===== src/rtl/fb_port_arbiter.sv =====
// Shares the framebuffer RAM port between VGA scan-out (absolute priority, fixed
// 2-cycle read latency) and a processor requester served through req/ack.
module fb_port_arbiter #(
  parameter int          ADDR_W       = 18,
  parameter int          DATA_W       = 8,
  parameter int unsigned STARVE_LIMIT = 1024
) (
  input  logic              clk,
  input  logic              reset,
  input  logic              disp_req,
  input  logic [ADDR_W-1:0] disp_addr,
  output logic [DATA_W-1:0] disp_q,
  output logic              disp_valid,
  input  logic              cpu_req,
  input  logic              cpu_we,
  input  logic [ADDR_W-1:0] cpu_addr,
  input  logic [DATA_W-1:0] cpu_wdata,
  output logic              cpu_ack,
  output logic [DATA_W-1:0] cpu_rdata,
  output logic              cpu_starved,
  output logic [ADDR_W-1:0] ram_addr,
  output logic [DATA_W-1:0] ram_wdata,
  output logic              ram_we,
  input  logic [DATA_W-1:0] ram_q
);

  typedef enum logic [1:0] {IDLE, RD1, RD2, ACK} state_t;

  state_t      state;
  state_t      state_next;
  logic        cpu_grant;
  logic [1:0]  disp_tag;
  logic [15:0] starve_cnt;
  logic [15:0] starve_cnt_next;

  // Display data is matched to its request purely by pipeline position.
  assign disp_q     = ram_q;
  assign disp_valid = disp_tag[1];
  assign cpu_ack    = (state == ACK);

  always_comb begin
    cpu_grant  = (state == IDLE) && cpu_req && !disp_req;
    state_next = state;
    case (state)
      IDLE:    if (cpu_grant) state_next = cpu_we ? ACK : RD1;
      RD1:     state_next = RD2;
      RD2:     state_next = ACK;
      ACK:     state_next = IDLE;
      default: state_next = IDLE;
    endcase
  end

  always_comb begin
    starve_cnt_next = starve_cnt;
    if (!cpu_req || cpu_grant) begin
      starve_cnt_next = '0;
    end else if ((state == IDLE) && disp_req && (starve_cnt != 16'hFFFF)) begin
      starve_cnt_next = starve_cnt + 16'd1;
    end
  end

  always_ff @(posedge clk or negedge reset) begin
    if (!reset) begin
      state       <= IDLE;
      disp_tag    <= '0;
      starve_cnt  <= '0;
      cpu_starved <= 1'b0;
      cpu_rdata   <= '0;
    end else begin
      state       <= state_next;
      disp_tag    <= {disp_tag[0], disp_req};
      starve_cnt  <= starve_cnt_next;
      cpu_starved <= (32'(starve_cnt_next) >= STARVE_LIMIT);
      // RAM output in RD2 belongs to the address issued in RD1.
      if (state == RD2) cpu_rdata <= ram_q;
    end
  end

  always_ff @(posedge clk or negedge reset) begin
    if (!reset) begin
      ram_addr  <= '0;
      ram_wdata <= '0;
      ram_we    <= 1'b0;
    end else if (disp_req) begin
      ram_addr <= disp_addr;
      ram_we   <= 1'b0;
    end else if (cpu_grant) begin
      ram_addr  <= cpu_addr;
      ram_wdata <= cpu_wdata;
      ram_we    <= cpu_we;
    end else begin
      ram_we <= 1'b0;
    end
  end

endmodule


===== config.mk =====
export PLATFORM = asap7
export DESIGN_NAME = fb_port_arbiter
export DESIGN_NICKNAME = d
export VERILOG_FILES = /design/src/rtl/fb_port_arbiter.sv
export SDC_FILE = /design/constraint.sdc
export NUM_CORES = 1
export LEC_CHECK = 0
export ABC_AREA = 1
export BUFFER_PORTS_ARGS = -buffer_cell BUFx2_ASAP7_75t_R
export CORE_MARGIN = 0.75
export CORE_UTILIZATION = 53
export CORNER = TC
export DETAILED_ROUTE_END_ITERATION = 8
export GPL_TIMING_DRIVEN = 0
export PLACE_DENSITY_LB_ADDON = 0.08
export SLEW_MARGIN = 5
export SYNTH_ARGS = -nofsm -noshare
export SYNTH_HDL_FRONTEND = slang
export SYNTH_SLANG_ARGS = --single-unit

===== constraint.sdc =====
# times in ps, capacitances in fF
create_clock -name clk -period 289 [get_ports clk]
set_input_delay 72.25 -clock clk [delete_from_list [all_inputs] [get_ports clk]]
set_output_delay 72.25 -clock clk [all_outputs]
set_load 0.5 [all_outputs]

# [After elaboration in Yosys (flattened, before gate mapping)]
# Cells that the tools add are included.
[op_classes] n_lt_le_gt_ge=1 reduce_logical=10 add_sub_neg=1 mux=9 eq_ne=5 bitwise=1
[ops] operator="$mux 18" count=2
[ops] operator="$mux 16" count=2
[ops] operator="$add 16x1->16 const B" count=1
[ops] operator="$ge 16x11->1 const B" count=1
[ops] operator="$ne 16x16->1 const B" count=1
[ops] operator="$pmux 2 s4" count=1
[ops] operator="$eq 2x2->1 const B" count=2
[ops] operator="$logic_and 1x1->1" count=4
[ops] operator="$mux 2" count=2
[ops] operator="$eq 2x1->1 const B" count=1
[ops] operator="$logic_not 1->1" count=2
[ops] operator="$logic_not 2->1" count=1
[ops] operator="$mux 1" count=2
[ops] operator="$ne 2x2->1 const B" count=1
[ops] operator="$reduce_and 2->1" count=1
[ops] operator="$reduce_bool 2->1" count=1
[ops] operator="$logic_or 1x1->1" count=1
[ops] operator="$not 1->1" count=1
[word_totals] ff_bits=56 input_bits=57

# [Longest topological paths before layout]
# Gate-level depths: netlist (run 1).
[depth] ltp_word=6 mapped_depth=10 mapped_depth_nobuf=9

# [Worst setup path after synthesis (run 1)]
# OpenSTA, ideal clock, no wires.
[synth_path] path_kind="flip-flop to flip-flop" start="register starve_cnt[0]" end="register cpu_starved" required_time_ps=261.4 setup_time_ps=27.6 arrival_time_ps=243.3 slack_ps=18.1 path_stages_with_launch=10 synth_period_minus_slack_ps=270.9 path_cell_list="DFFASRHQNx1 > NOR2x1 > AND2x2 > NAND2x2 > OAI21x1 > BUFx6f > OAI21x1 > NAND2x1 > OAI21x1 > NAND3x1"
[synth_via] elab_chain_len=5 elab_cells_between_ends=6 classes_between="add/sub (1); order compare (1); eq/ne (1); mux (2); reduce/logical (1)"
[synth_rtl] item="from (decl)" line="33" source="logic [15:0] starve_cnt;"
[synth_rtl] item="from (signal assigned)" line="72" source="starve_cnt <= starve_cnt_next;"
[synth_rtl] item="branches (longest 2 deep; another with $add 16x1->16)"
[synth_rtl] item="$mux 16 (*)" line="57" source="end else if ((state == IDLE) && disp_req && (starve_cnt != 16'hFFFF)) begin"
[synth_rtl] item="$mux 16 (*)" line="55" source="if (!cpu_req || cpu_grant) begin"
[synth_rtl] item="$ge 16x11->1 (*)" line="73" source="cpu_starved <= (32'(starve_cnt_next) >= STARVE_LIMIT);"
[synth_rtl] item="to (signal assigned)" line="73"
[synth_rtl] item="to (decl)" line="20" source="output logic cpu_starved,"
# Every way passes the cells marked *.
# A chain may end at the register's enable or synchronous reset.

# [Final worst setup path (run 1)]
[layout_path] start="register starve_cnt[9]" end="register cpu_starved"
# Same word-level chain as after synthesis.

==> results of run 1 <==
worst reg2reg max path: stages, from the launching register on:
cell	delay, ps
DFFASRHQNx1	78
NOR2x1	27
NAND2x2	15
INVx2	17
NAND2x2	13
OAI21x1	23
BUFx6f	29
OAI21x1	14
NAND2x1	16
OAI21x1	15
NAND3x1	18
cell type report:
cell class	instances	area, sq um	area share, %
Timing Repair Buffer	116	8.719	14.78
Multi-Input combinational cell	203	19.70	33.40
Inverter	58	2.581	4.376
Tie cell	56	2.449	4.153
Clock inverter	2	0.1458	0.2472
Clock buffer	5	0.3645	0.6180
Sequential cell	56	21.23	36.00
Tap cell	68	1.983	3.362
Buffer	22	1.808	3.066
registers in the layout (all words and copies together) (netlist names):
register,count
ram_addr,18
starve_cnt,16
cpu_rdata,8
ram_wdata,8
disp_tag,2
state,2
cpu_starved,1
ram_we,1
cells in the final DEF, fill, tap and decap left out:
cell type / netlist / final
NAND2x1: 18 / 18
DFFASRHQNx1: 56 / 56
NOR2x1: 39 / 39
AO21x1: 56 / 56
INVx3: 0 / 2
AOI21x1: 6 / 6
NOR2x2: 3 / 3
NAND2x2: 5 / 5
AND2x2: 34 / 34
BUFx3: 3 / 17
NOR3x1: 2 / 2
INVx2: 3 / 3
BUFx2: 17 / 123
TIEHIx1: 1 / 56
INVx1: 55 / 55
XOR2x2: 3 / 3
AOI221x1: 2 / 2
OR3x1: 4 / 4
AND3x1: 14 / 14
BUFx6f: 2 / 3
OAI21x1: 11 / 11
AND2x4: 1 / 1
OA211x2: 1 / 1
NAND3x1: 4 / 4
stage by stage:
stage | setup slack (ps) | hold slack, ps
final | 4.526 | 9.512
after global routing | -5.541 | 3.671
after CTS | 0.4048 | 7.677
after detailed placement | -13.91 | 47.85
after global placement | -13.21 | 46.92
after floorplan | 18.07 | 46.63
layer usage:
layer,vias to the layer above,routed length [um],global-route usage (%)
M1,1342,-,-
M3,187,415,19.50
M7,-,0,0
M4,60,75,3.051
M2,1773,317,20.56
M5,2,48,2.949
M6,0,0,0
how the worst max path moves through the flow:
stage / startpoint / endpoint / slack (ps)
4_1_cts: starve_cnt[0]$_DFF_PN0_ / cpu_starved$_DFF_PN0_ / 0.4
6_report: starve_cnt[9]$_DFF_PN0_ / cpu_starved$_DFF_PN0_ / 5
2_1_floorplan: starve_cnt[0]$_DFF_PN0_ / cpu_starved$_DFF_PN0_ / 18
3_5_place_dp: disp_req / cpu_starved$_DFF_PN0_ / -14
3_3_place_gp: disp_req / cpu_starved$_DFF_PN0_ / -13
5_1_grt: state[0]$_DFFE_PN0P_ / cpu_ack / -6
synthesized netlist by cell type:
cell         instances
BUFx2               17
NOR3x1               2
AO21x1              56
XOR2x2               3
BUFx6f               2
NOR2x1              39
AOI21x1              6
INVx1               55
OA211x2              1
AOI221x1             2
NAND2x2              5
INVx2                3
AND3x1              14
NAND3x1              4
OR3x1                4
NOR2x2               3
DFFASRHQNx1         56
NAND2x1             18
BUFx3                3
OAI21x1             11
AND2x2              34
TIEHIx1              1
AND2x4               1
kinds of logic (layout without fill, tap and decap cells):
group,count (synthesis),in the layout
XOR/XNOR,3,3
other,1,56
buffers and inverters,80,203
AO/OA/AOI/OAI,76,76
AND/OR/NAND/NOR,124,124
flip-flops,56,56
power breakdown:
part / internal [mW] / switching, mW / total, mW / leakage (nW)
clock network: 0.0210 / 0.0714 / 0.0924 / 0.495
logic: 0.163 / 0.148 / 0.311 / 30.8
registers: 0.260 / 0.0283 / 0.288 / 9.05
total: 0.444 / 0.248 / 0.692 / 40.3
what timing repair did:
item / 4_1_cts / 5_1_grt
gates resized for setup: 1 / 0
endpoints found under the setup margin: 2 / 3
hold buffers: 0 / 0
setup buffers: 4 / 10
pin swaps: 1 / 2
==> results.txt, run 1 <==
TritonCTS clock tree: built
Clock insertion delay at the later pin of the skew report: 59 ps
Overall die area: 115.5 sq um
Layout cell share with drive strength beyond 1: 37.64%
Placed Area: 57.17 sq um
Max Slew Vio Count: 0
Critical path capture point type: register
Filler cell count in the final layout: 477
Cell type group with the largest total delay on the critical path: simple AND/OR/NAND/NOR gates
Share of synthesized area occupied by flip-flops and latches: 46.82%
Largest net degree at the start of global routing: 57
Number of DRC violations after detailed routing: 0
Total non-filler cell area in the finished layout: 58.98 sq um
Relative slew margins: 19.11%
Core utilization of the finished layout: 69.57%
Period minus WS final: 284.5 ps
Critical path required time: 328 ps
Number of top-level pins: 103
Maximum level of the CTS H-tree: 2
Post-DR vias/cell: 5.741
Global-route wire length before repair: 1400 um
Instance count after placement with tap cells included: 565
Total gr overflow: 0
Detail Placement HPWL: 664 um
Floorplan core area: 84.77 sq um
Cells on Worst Hold Path: 1
Gate count after technology mapping: 340
Reg-to-reg critical path startpoint: starve_cnt[9]$_DFF_PN0_
#FFs+latches synth: 56
Maximum single-stage delay on the critical path: 78 ps
Diode insertion count for antenna repair: 0
TritonCTS buffer count: 5
Starting Density: 53.49%
FF-to-FF setup slack: 5 ps
Adder-cell area share of the yosys netlist: 0%
Clock tree root driver cell: BUFx2
Maximum number of buffers from clock root to sink: 2
Class of the tightest hold or removal check: primary input to register
Worst Max-Slew Pin Slew: 258.8 ps
Vias in the first global route: 3329
Largest fanout of any net on the critical path: 10
Cell seen most often among critical-path stages: OAI21x1
Final critical-path share of the clock period: 98.43%
Count of max-cap constraint violations: 0
Global Route Usage Sum: 9.407%
Detailed-router iteration count before antenna repair: 4
DR WL/cell: 1.461 um
Crit start category: register
Finish-stage setup viols: 0
Quantity of I/O buffers inserted on ports: 102
Final standard cell count with taps included and fillers excluded: 586
Top cells by area, synth: DFFASRHQNx1 (47%), AO21x1 (11%), NOR2x1 (7.5%)
Post-synthesis cell area: 45.34 sq um
Post-layout nets: 575
Average size of a mapped cell: 0.1334 sq um
Worst Clk Skew: 6.053 ps
Worst Path Class, Setup: register to register
Top cell type's share of synthesized area: 46.82%
Cell area power density: 11730 nW/um^2
Area growth from synthesis to layout: 30.06%
Status: completed
Capture instance of the worst register-to-register path: cpu_starved$_DFF_PN0_
Max Clock Freq: 3515 MHz
Via total after detailed routing: 3364
Library cell contributing the largest single delay on the critical path: DFFASRHQNx1
Leak Pwr: 40.31 nW
Worst Hold End: disp_tag[0]$_DFF_PN0_
Final total negative setup slack: 0 ps
Power, Total: 0.6918 mW
Data arrival time of the worst path: 323 ps
Iteration-0 DRC count of the detailed router: 71
Main combinational cell family by area after synthesis: simple AND/OR/NAND/NOR gates
Start point of the worst min-delay path: disp_req
Number of core rows: 34
Compound-gate portion of the synthesized area: 16.33%
DIE WIDTH: 10.75 um
Die Ht: 10.75 um
Yosys cell types: 23
Number of sinks handled by clock tree synthesis: 56
Overall routed net length: 856 um
Buffers and inverters on the worst path: 2
Number of warnings printed during yosys synthesis: 1
Largest area contributor in the netlist: DFFASRHQNx1
Routability congestion estimate from global placement: 0.5417
Reg2reg path depth: 10
CP Cell Sequence: NOR2x1 -> NAND2x2 -> INVx2 -> NAND2x2 -> OAI21x1 -> BUFx6f -> OAI21x1 -> NAND2x1 -> OAI21x1 -> NAND3x1
Simple-gate share of the synthesized area: 26.05%
Fin. Hold Viols: 0
Post-route ant nets: 0
Clock edge transition at the registers on the reported setup and hold paths: 50 ps
Xor and xnor area share after synthesis: 1.061%
Peak VDD IR: 0.003834 V
Number of logic stages on the critical path including buffering: 10
Unrepaired setup endpoints after global routing: true
No activity file was read; power rests on OpenSTA's default activity.
==> run 2: changes to the inputs <==
--- a/config.mk
+++ b/config.mk
@@ -5,10 +5,9 @@
 export SDC_FILE = /design/constraint.sdc
 export NUM_CORES = 1
 export LEC_CHECK = 0
-export ABC_AREA = 1
 export BUFFER_PORTS_ARGS = -buffer_cell BUFx2_ASAP7_75t_R
 export CORE_MARGIN = 0.75
-export CORE_UTILIZATION = 53
+export CORE_UTILIZATION = 52
 export CORNER = TC
 export DETAILED_ROUTE_END_ITERATION = 8
 export GPL_TIMING_DRIVEN = 0
==> results.txt, run 2 <==
Maximum single-stage delay on the critical path: 72 ps (was 78 ps)
Layout cell share with drive strength beyond 1: 42.74% (was 37.64%)
Number of core rows: 32 (was 34)
Critical path capture point type: register (unchanged)
CP Cell Sequence: OR4x1 -> OR4x1 -> OR4x1 -> AND3x2 -> OR3x1 -> OR4x1 (was NOR2x1 -> NAND2x2 -> INVx2 -> NAND2x2 -> OAI21x1 -> BUFx6f -> OAI21x1 -> NAND2x1 -> OAI21x1 -> NAND3x1)
#FFs+latches synth: 56 (unchanged)
Clock tree root driver cell: BUFx2 (unchanged)
Class of the tightest hold or removal check: primary input to register (unchanged)
Post-DR vias/cell: 5.740 (was 5.741)
Most used DFF post-synth: DFFASRHQNx1 (unchanged)
Period minus WS final: 293.4 ps (was 284.5 ps)
Setup slack at placement: -48.58 ps (was -13.91 ps)
Flip-flop count of the largest register, all copies and words added: 18 (unchanged)
Final critical-path share of the clock period: 101.5% (was 98.43%)
Commonest cells after routing, fill and taps aside: BUFx2 (124), DFFASRHQNx1 (56), TIEHIx1 (56) (was BUFx2 (123), AO21x1 (56), DFFASRHQNx1 (56), TIEHIx1 (56), INVx1 (55))
Largest area contributor in the netlist: DFFASRHQNx1 (unchanged)
Top flop regs: ram_addr: 18 flops, starve_cnt: 16 flops (unchanged)
Worst Max-Slew Pin Slew: 266.3 ps (was 258.8 ps)
Maximum number of buffers from clock root to sink: 2 (unchanged)
Total gr overflow: 0 (unchanged)
Simple-gate share of the synthesized area: 24.17% (was 26.05%)
Detailed-router iteration count before antenna repair: 2 (was 4)
Number of warnings printed during yosys synthesis: 1 (unchanged)
Switching power as a share of total power: 33.59% (was 35.81%)
Post-synthesis cell area: 40.72 sq um (was 45.34 sq um)
Finish-stage setup viols: 1 (was 0)
Max Slew Vio Count: 0 (unchanged)
Switching power total: 0.2279 mW (was 0.2477 mW)
Critical path required time: 344 ps (was 328 ps)
Compound-gate portion of the synthesized area: 13.10% (was 16.33%)
Number of sinks handled by clock tree synthesis: 56 (unchanged)
Unrepaired setup endpoints after global routing: true (unchanged)
Buffers and inverters on the worst path: 0 (was 2)
Max Clock Freq: 3408 MHz (was 3515 MHz)
Share of synthesized area occupied by flip-flops and latches: 52.13% (was 46.82%)
Leak Pwr: 38.99 nW (was 40.31 nW)
Area growth from synthesis to layout: 35.02% (was 30.06%)
Final worst setup slack: -4.388 ps (was 4.526 ps)
Cell type group with the largest total delay on the critical path: simple AND/OR/NAND/NOR gates (unchanged)
Multi-input gate area in the final layout: 16.29 sq um (was 19.70 sq um)
Most common cell after layout, fill and taps aside: BUFx2 (unchanged)
Overall die area: 107.1 sq um (was 115.5 sq um)
Share of power burned in the clock network: 16.1% (was 13.4%)
Starting Density: 53.55% (was 53.49%)
Top routing layer used: M5
TritonCTS buffer count: 5 (unchanged)
Total length of routed M3 wires: 364 um (was 415 um)
Dominant cell by count in the synthesized netlist: DFFASRHQNx1
Worst Path Class, Setup: register to register (unchanged)
Cell types with the highest counts after synthesis: DFFASRHQNx1 (56), AO21x1 (49), INVx1 (44) (was AO21x1 (56), DFFASRHQNx1 (56), INVx1 (55))
Number of top-level pins: 103 (unchanged)
DIE WIDTH: 10.35 um (was 10.75 um)
Crit start category: register (unchanged)
Overall routed net length: 767 um (was 856 um)
Gate count after technology mapping: 292 (was 340)
Area of all sequential standard cells: 21.23 sq um (unchanged)
Largest net degree at the start of global routing: 57 (unchanged)
Core utilization of the finished layout: 72.30% (was 69.57%)
Relative slew margins: 16.79% (was 19.11%)
Global-route wire length before repair: 1273 um (was 1400 um)
Int Power: 0.4505 mW (was 0.4440 mW)
Post-layout nets: 531 (was 575)
Fraction of synthesis flops using an asynchronous set or reset pin: 100.0% (unchanged)
Violated checks: setup timing
Average size of a mapped cell: 0.1395 sq um (was 0.1334 sq um)
Detail Placement HPWL: 572.5 um (was 664 um)
Largest register by flop count: ram_addr (unchanged)
Largest fanout of any net on the critical path: 3 (was 10)
Worst Clk Skew: 6.469 ps (was 6.053 ps)
Quantity of I/O buffers inserted on ports: 102 (unchanged)
Diode insertion count for antenna repair: 0 (unchanged)
Yosys cell types: 21 (was 23)
Die Ht: 10.35 um (was 10.75 um)
Count of max-cap constraint violations: 0 (unchanged)
Iteration-0 DRC count of the detailed router: 63 (was 71)
Main combinational cell family by area after synthesis: simple AND/OR/NAND/NOR gates (unchanged)
Fin. Hold Viols: 0 (unchanged)
Data arrival time of the worst path: 349 ps (was 323 ps)
Floorplan core area: 76.05 sq um (was 84.77 sq um)
Status: complete, but fails checks (was completed)
Clock insertion delay at the later pin of the skew report: 58 ps (was 59 ps)
Routability congestion estimate from global placement: 0.5518 (was 0.5417)
M2 wire length: 277 um (was 317 um)
Top cells by area, synth: DFFASRHQNx1 (52%), AO21x1 (11%), AND2x2 (6.9%) (was DFFASRHQNx1 (47%), AO21x1 (11%), NOR2x1 (7.5%))
Top cell type's share of synthesized area: 52.13% (was 46.82%)
DR WL/cell: 1.423 um (was 1.461 um)
Number of DRC violations after detailed routing: 0 (unchanged)
Library cell contributing the largest single delay on the critical path: DFFASRHQNx1 (unchanged)
Via total after detailed routing: 3094 (was 3364)
Maximum level of the CTS H-tree: 2 (unchanged)
Clock edge transition at the registers on the reported setup and hold paths: 47 ps (was 50 ps)
Peak VDD IR: 0.003997 V (was 0.003834 V)
TritonCTS clock tree: built (unchanged)
Filler cell count in the final layout: 450 (was 477)
Adder-cell area share of the yosys netlist: 0% (unchanged)
Post-route ant nets: 0 (unchanged)
Cell seen most often among critical-path stages: OR4x1 (was OAI21x1)
M4 WL post-DR: 90 um (was 75 um)
Sequential Power Share: 43.5% (was 41.7%)
Global Route Usage Sum: 8.855% (was 9.407%)
Xor and xnor area share after synthesis: 2.363% (was 1.061%)
Cell area power density: 12340 nW/um^2 (was 11730 nW/um^2)
Vias in the first global route: 3044 (was 3329)
Fraction of power consumed by combinational cells: 40.4% (was 45.0%)
==> run 2: cell types whose count changed in the layout (fill, tap and decap cells not counted), moves of 4 or more <==
cell     before  now
NAND3x1       4    0
AOI21x1       6    0
OR4x1         0   11
OR2x2         0   10
NAND2x1      18    8
OA21x2        0    4
NOR2x1       39   26
OAI21x1      11    4
NAND2x2       5    0
AND3x1       14    8
INVx1        55   43
AO21x1       56   49
==> run 2: area by class of cell <==
type	count	share of cell area [%]
Sequential cell	56	38.61
Multi-Input combinational cell	172	29.62
Timing Repair Buffer	120	16.41
Tie cell	56	4.455
Inverter	44	3.527
Tap cell	64	3.394
Buffer	19	2.546
Clock buffer	7	1.299
Clock inverter	1	0.1326
==> run 2: power groups by stage <==
stage          combinational, mW  clock [mW]  sequential [mW]
2_1_floorplan              0.170           0            0.298
3_3_place_gp               0.262           0            0.301
3_5_place_dp               0.263           0            0.302
4_1_cts                    0.267       0.111            0.295
5_1_grt                    0.292       0.117            0.299
6_report                   0.274       0.109            0.295
==> run 2: what timing repair did <==
item,4_1_cts,5_1_grt
pin swaps,4,12
cloned,0,0
endpoints found under the hold margin,0,0
setup endpoints to repair,3,12
hold buffers,0,0
setup buffers,10,8
resized for setup,0,5
==> run 2: final timing paths <==
check	cells after the start	end	slack, ps	startpoint
setup / recovery	6	cpu_starved$_DFF_PN0_	-4	starve_cnt[9]$_DFF_PN0_
setup reg to reg	6	cpu_starved$_DFF_PN0_	-4	starve_cnt[9]$_DFF_PN0_
max in group asynchronous	1	starve_cnt[10]$_DFF_PN0_	177	reset
min in group asynchronous	1	starve_cnt[1]$_DFF_PN0_	43	reset
hold reg to reg	1	disp_tag[1]$_DFF_PN0_	45	disp_tag[0]$_DFF_PN0_
hold / removal	1	disp_tag[0]$_DFF_PN0_	16	disp_req
==> run 2: logic make-up after synthesis <==
kind of cell	Yosys count
other	1
DFF	56
and+or+nand+nor	108
buffers and inverters	63
xor gates and xnor gates	6
AOI/OAI and AO/OA	58
==> run 2: layer usage <==
layer	up-vias	global-route usage (%)
M1	1225	-
M2	1605	19.75
M3	212	17.28
M4	52	3.461
M5	0	3.143
M6	0	0
M7	-	0
==> run 2: per-stage QoR <==
stage	power [mW]	cell area (sq um)	setup TNS, ps	cells	hold WS, ps
2_1_floorplan	0.4682	43.13	-14.37	347	46.63
3_3_place_gp	0.5626	52.43	-626.5	513	46.84
3_5_place_dp	0.5656	52.43	-683.8	513	46.97
4_1_cts	0.6730	54.09	-8.657	531	12.60
5_1_grt	0.7081	54.98	-20.71	539	11.44
6_report	0.6785	54.98	-4.388	539	16.46
==> run 3: changes to the inputs <==
==> constraint.sdc (replaced) <==
# times in ps, capacitances in fF
create_clock -name clk -period 289 [get_ports clk]
set_input_delay 57.8 -clock clk [delete_from_list [all_inputs] [get_ports clk]]
set_output_delay 57.8 -clock clk [all_outputs]
set_load 0.5 [all_outputs]
==> results.txt, run 3 (synthesis gave the netlist of run 2 again) <==
Fin. Hold Viols: 0 (unchanged)
Count of max-cap constraint violations: 0 (unchanged)
Max Slew Vio Count: 0 (unchanged)
Switching power total: 0.2275 mW (was 0.2279 mW)
Largest net degree at the start of global routing: 57 (unchanged)
Share of power burned in the clock network: 16.1% (about the same)
Setup slack at placement: -34.13 ps (was -48.58 ps)
Area growth from synthesis to layout: 35.27% (was 35.02%)
Top flop regs: ram_addr: 18 flops, starve_cnt: 16 flops (unchanged)
TritonCTS buffer count: 5 (unchanged)
Max Clock Freq: 3399 MHz (was 3408 MHz)
Final worst setup slack: -5.207 ps (was -4.388 ps)
Quantity of I/O buffers inserted on ports: 102 (unchanged)
Period minus WS final: 294.2 ps (was 293.4 ps)
Peak VDD IR: 0.003813 V (was 0.003997 V)
Clock tree root driver cell: BUFx2 (unchanged)
Area of all sequential standard cells: 21.23 sq um (unchanged)
Via total after detailed routing: 3088 (was 3094)
Maximum number of buffers from clock root to sink: 2 (unchanged)
Status: complete, but fails checks (unchanged)
Worst Path Class, Setup: register to register (unchanged)
Most common cell after layout, fill and taps aside: BUFx2 (unchanged)
TritonCTS clock tree: built (unchanged)
Unrepaired setup endpoints after global routing: true (unchanged)
Iteration-0 DRC count of the detailed router: 70 (was 63)
DIE WIDTH: 10.35 um (unchanged)
Violated checks: setup timing (unchanged)
Number of top-level pins: 103 (unchanged)
Vias in the first global route: 3050 (was 3044)
Cell area power density: 12330 nW/um^2 (was 12340 nW/um^2)
Diode insertion count for antenna repair: 0 (unchanged)
Commonest cells after routing, fill and taps aside: BUFx2 (126), DFFASRHQNx1 (56), TIEHIx1 (56) (was BUFx2 (124), DFFASRHQNx1 (56), TIEHIx1 (56))
Number of sinks handled by clock tree synthesis: 56 (unchanged)
Finish-stage setup viols: 1 (unchanged)
Relative slew margins: 22.88% (was 16.79%)
Class of the tightest hold or removal check: primary input to register (unchanged)
Clock edge transition at the registers on the reported setup and hold paths: 47 ps (about the same)
Detail Placement HPWL: 572.5 um (unchanged)
Detailed-router iteration count before antenna repair: 2 (unchanged)
Number of core rows: 32 (unchanged)
Post-route ant nets: 0 (unchanged)
Int Power: 0.4514 mW (was 0.4505 mW)
Routability congestion estimate from global placement: 0.5518 (unchanged)
Overall die area: 107.1 sq um (unchanged)
Largest fanout of any net on the critical path: 3 (unchanged)
Die Ht: 10.35 um (unchanged)
Total gr overflow: 0 (unchanged)
Sequential Power Share: 43.1% (was 43.5%)
Final worst hold slack: 12.09 ps (was 16.46 ps)
Post-layout nets: 532 (was 531)
Post-DR vias/cell: 5.719 (was 5.740)
Overall routed net length: 771 um (was 767 um)
Multi-input gate area in the final layout: 16.29 sq um (unchanged)
Final critical-path share of the clock period: 101.8% (was 101.5%)
Switching power as a share of total power: 33.51% (was 33.59%)
Flip-flop count of the largest register, all copies and words added: 18 (unchanged)
Layout cell share with drive strength beyond 1: 42.65% (was 42.74%)
Power, Total: 0.6790 mW (was 0.6785 mW)
Number of DRC violations after detailed routing: 0 (unchanged)
Global-route wire length before repair: 1273 um (unchanged)
Largest register by flop count: ram_addr (unchanged)
Critical path capture point type: register (unchanged)
Crit start category: register (unchanged)
Global Route Usage Sum: 8.855% (unchanged)
DR WL/cell: 1.428 um (was 1.423 um)
Critical path required time: 344 ps (about the same)
Clock insertion delay at the later pin of the skew report: 58 ps (about the same)
Starting Density: 53.55% (unchanged)
Worst Max-Slew Pin Slew: 246.8 ps (was 266.3 ps)
Filler cell count in the final layout: 455 (was 450)
Floorplan core area: 76.05 sq um (unchanged)
Leak Pwr: 39.09 nW (was 38.99 nW)
Worst Clk Skew: 6.568 ps (was 6.469 ps)
Fraction of power consumed by combinational cells: 40.8% (was 40.4%)
Maximum level of the CTS H-tree: 2 (unchanged)
Data arrival time of the worst path: 349 ps (about the same)
run 3: layout make-up:
class	count	share of cell area [%]
inverter	44	3.494
clock buffer	7	1.297
multi-input combinational	172	29.57
sequential	56	38.54
clock inverter	1	0.1323
tie	56	4.447
timing repair buffer	121	16.60
buffer	19	2.541
tap	64	3.388
run 3: per-stage QoR:
stage	instances	setup TNS (ps)	utilization [%]	area, sq um
2_1_floorplan	347	-14.37	-	43.13
3_5_place_dp	513	-423.7	68.94	52.43
6_report	540	-5.207	72.43	55.08
4_1_cts	532	-8.657	71.22	54.16
3_3_place_gp	513	-366.4	68.94	52.43
5_1_grt	540	-23.11	72.43	55.08
run 3: timing repair:
item | 4_1_cts | 5_1_grt
hold endpoints to repair | 1 | 0
hold buffers | 1 | 0
setup buffers | 10 | 8
gates resized for setup | 0 | 3
pin swaps | 4 | 11
endpoints found under the setup margin | 3 | 11
run 3: final timing paths:
| check | slack [ps] | cells past startpoint | endpoint | startpoint |
|---|---|---|---|---|
| max | -5 | 6 | cpu_starved$_DFF_PN0_ | starve_cnt[9]$_DFF_PN0_ |
| min | 12 | 2 | ram_we$_DFF_PN0_ | cpu_we |
| max reg2reg | -5 | 6 | cpu_starved$_DFF_PN0_ | starve_cnt[9]$_DFF_PN0_ |
| min reg2reg | 45 | 1 | disp_tag[1]$_DFF_PN0_ | disp_tag[0]$_DFF_PN0_ |
| max in group asynchronous | 195 | 1 | cpu_rdata[4]$_DFFE_PN0P_ | reset |
| min in group asynchronous | 38 | 1 | starve_cnt[0]$_DFF_PN0_ | reset |
run 3: routing by layer:
| metal | vias up | wire [um] | GRT usage (%) |
|---|---|---|---|
| M2 | 1606 | 284 | 19.75 |
| M4 | 52 | 89 | 3.461 |
| M5 | 0 | 34 | 3.143 |
| M7 | - | 0 | 0 |
| M3 | 203 | 362 | 17.28 |
| M6 | 0 | 0 | 0 |
| M1 | 1227 | - | - |
run 3: critical path, cell delays in order, from the launching register on:
cell	delay, ps
DFFASRHQNx1	72
OR4x1	46
OR4x1	46
OR4x1	43
AND3x2	22
OR3x1	27
OR4x1	33
run 3: power groups by stage:
stage	registers [mW]	logic, mW	clock network (mW)
after floorplan	0.298	0.170	0
after global placement	0.301	0.262	0
after detailed placement	0.302	0.263	0
after CTS	0.295	0.268	0.111
after global routing	0.296	0.296	0.117
final	0.293	0.277	0.109
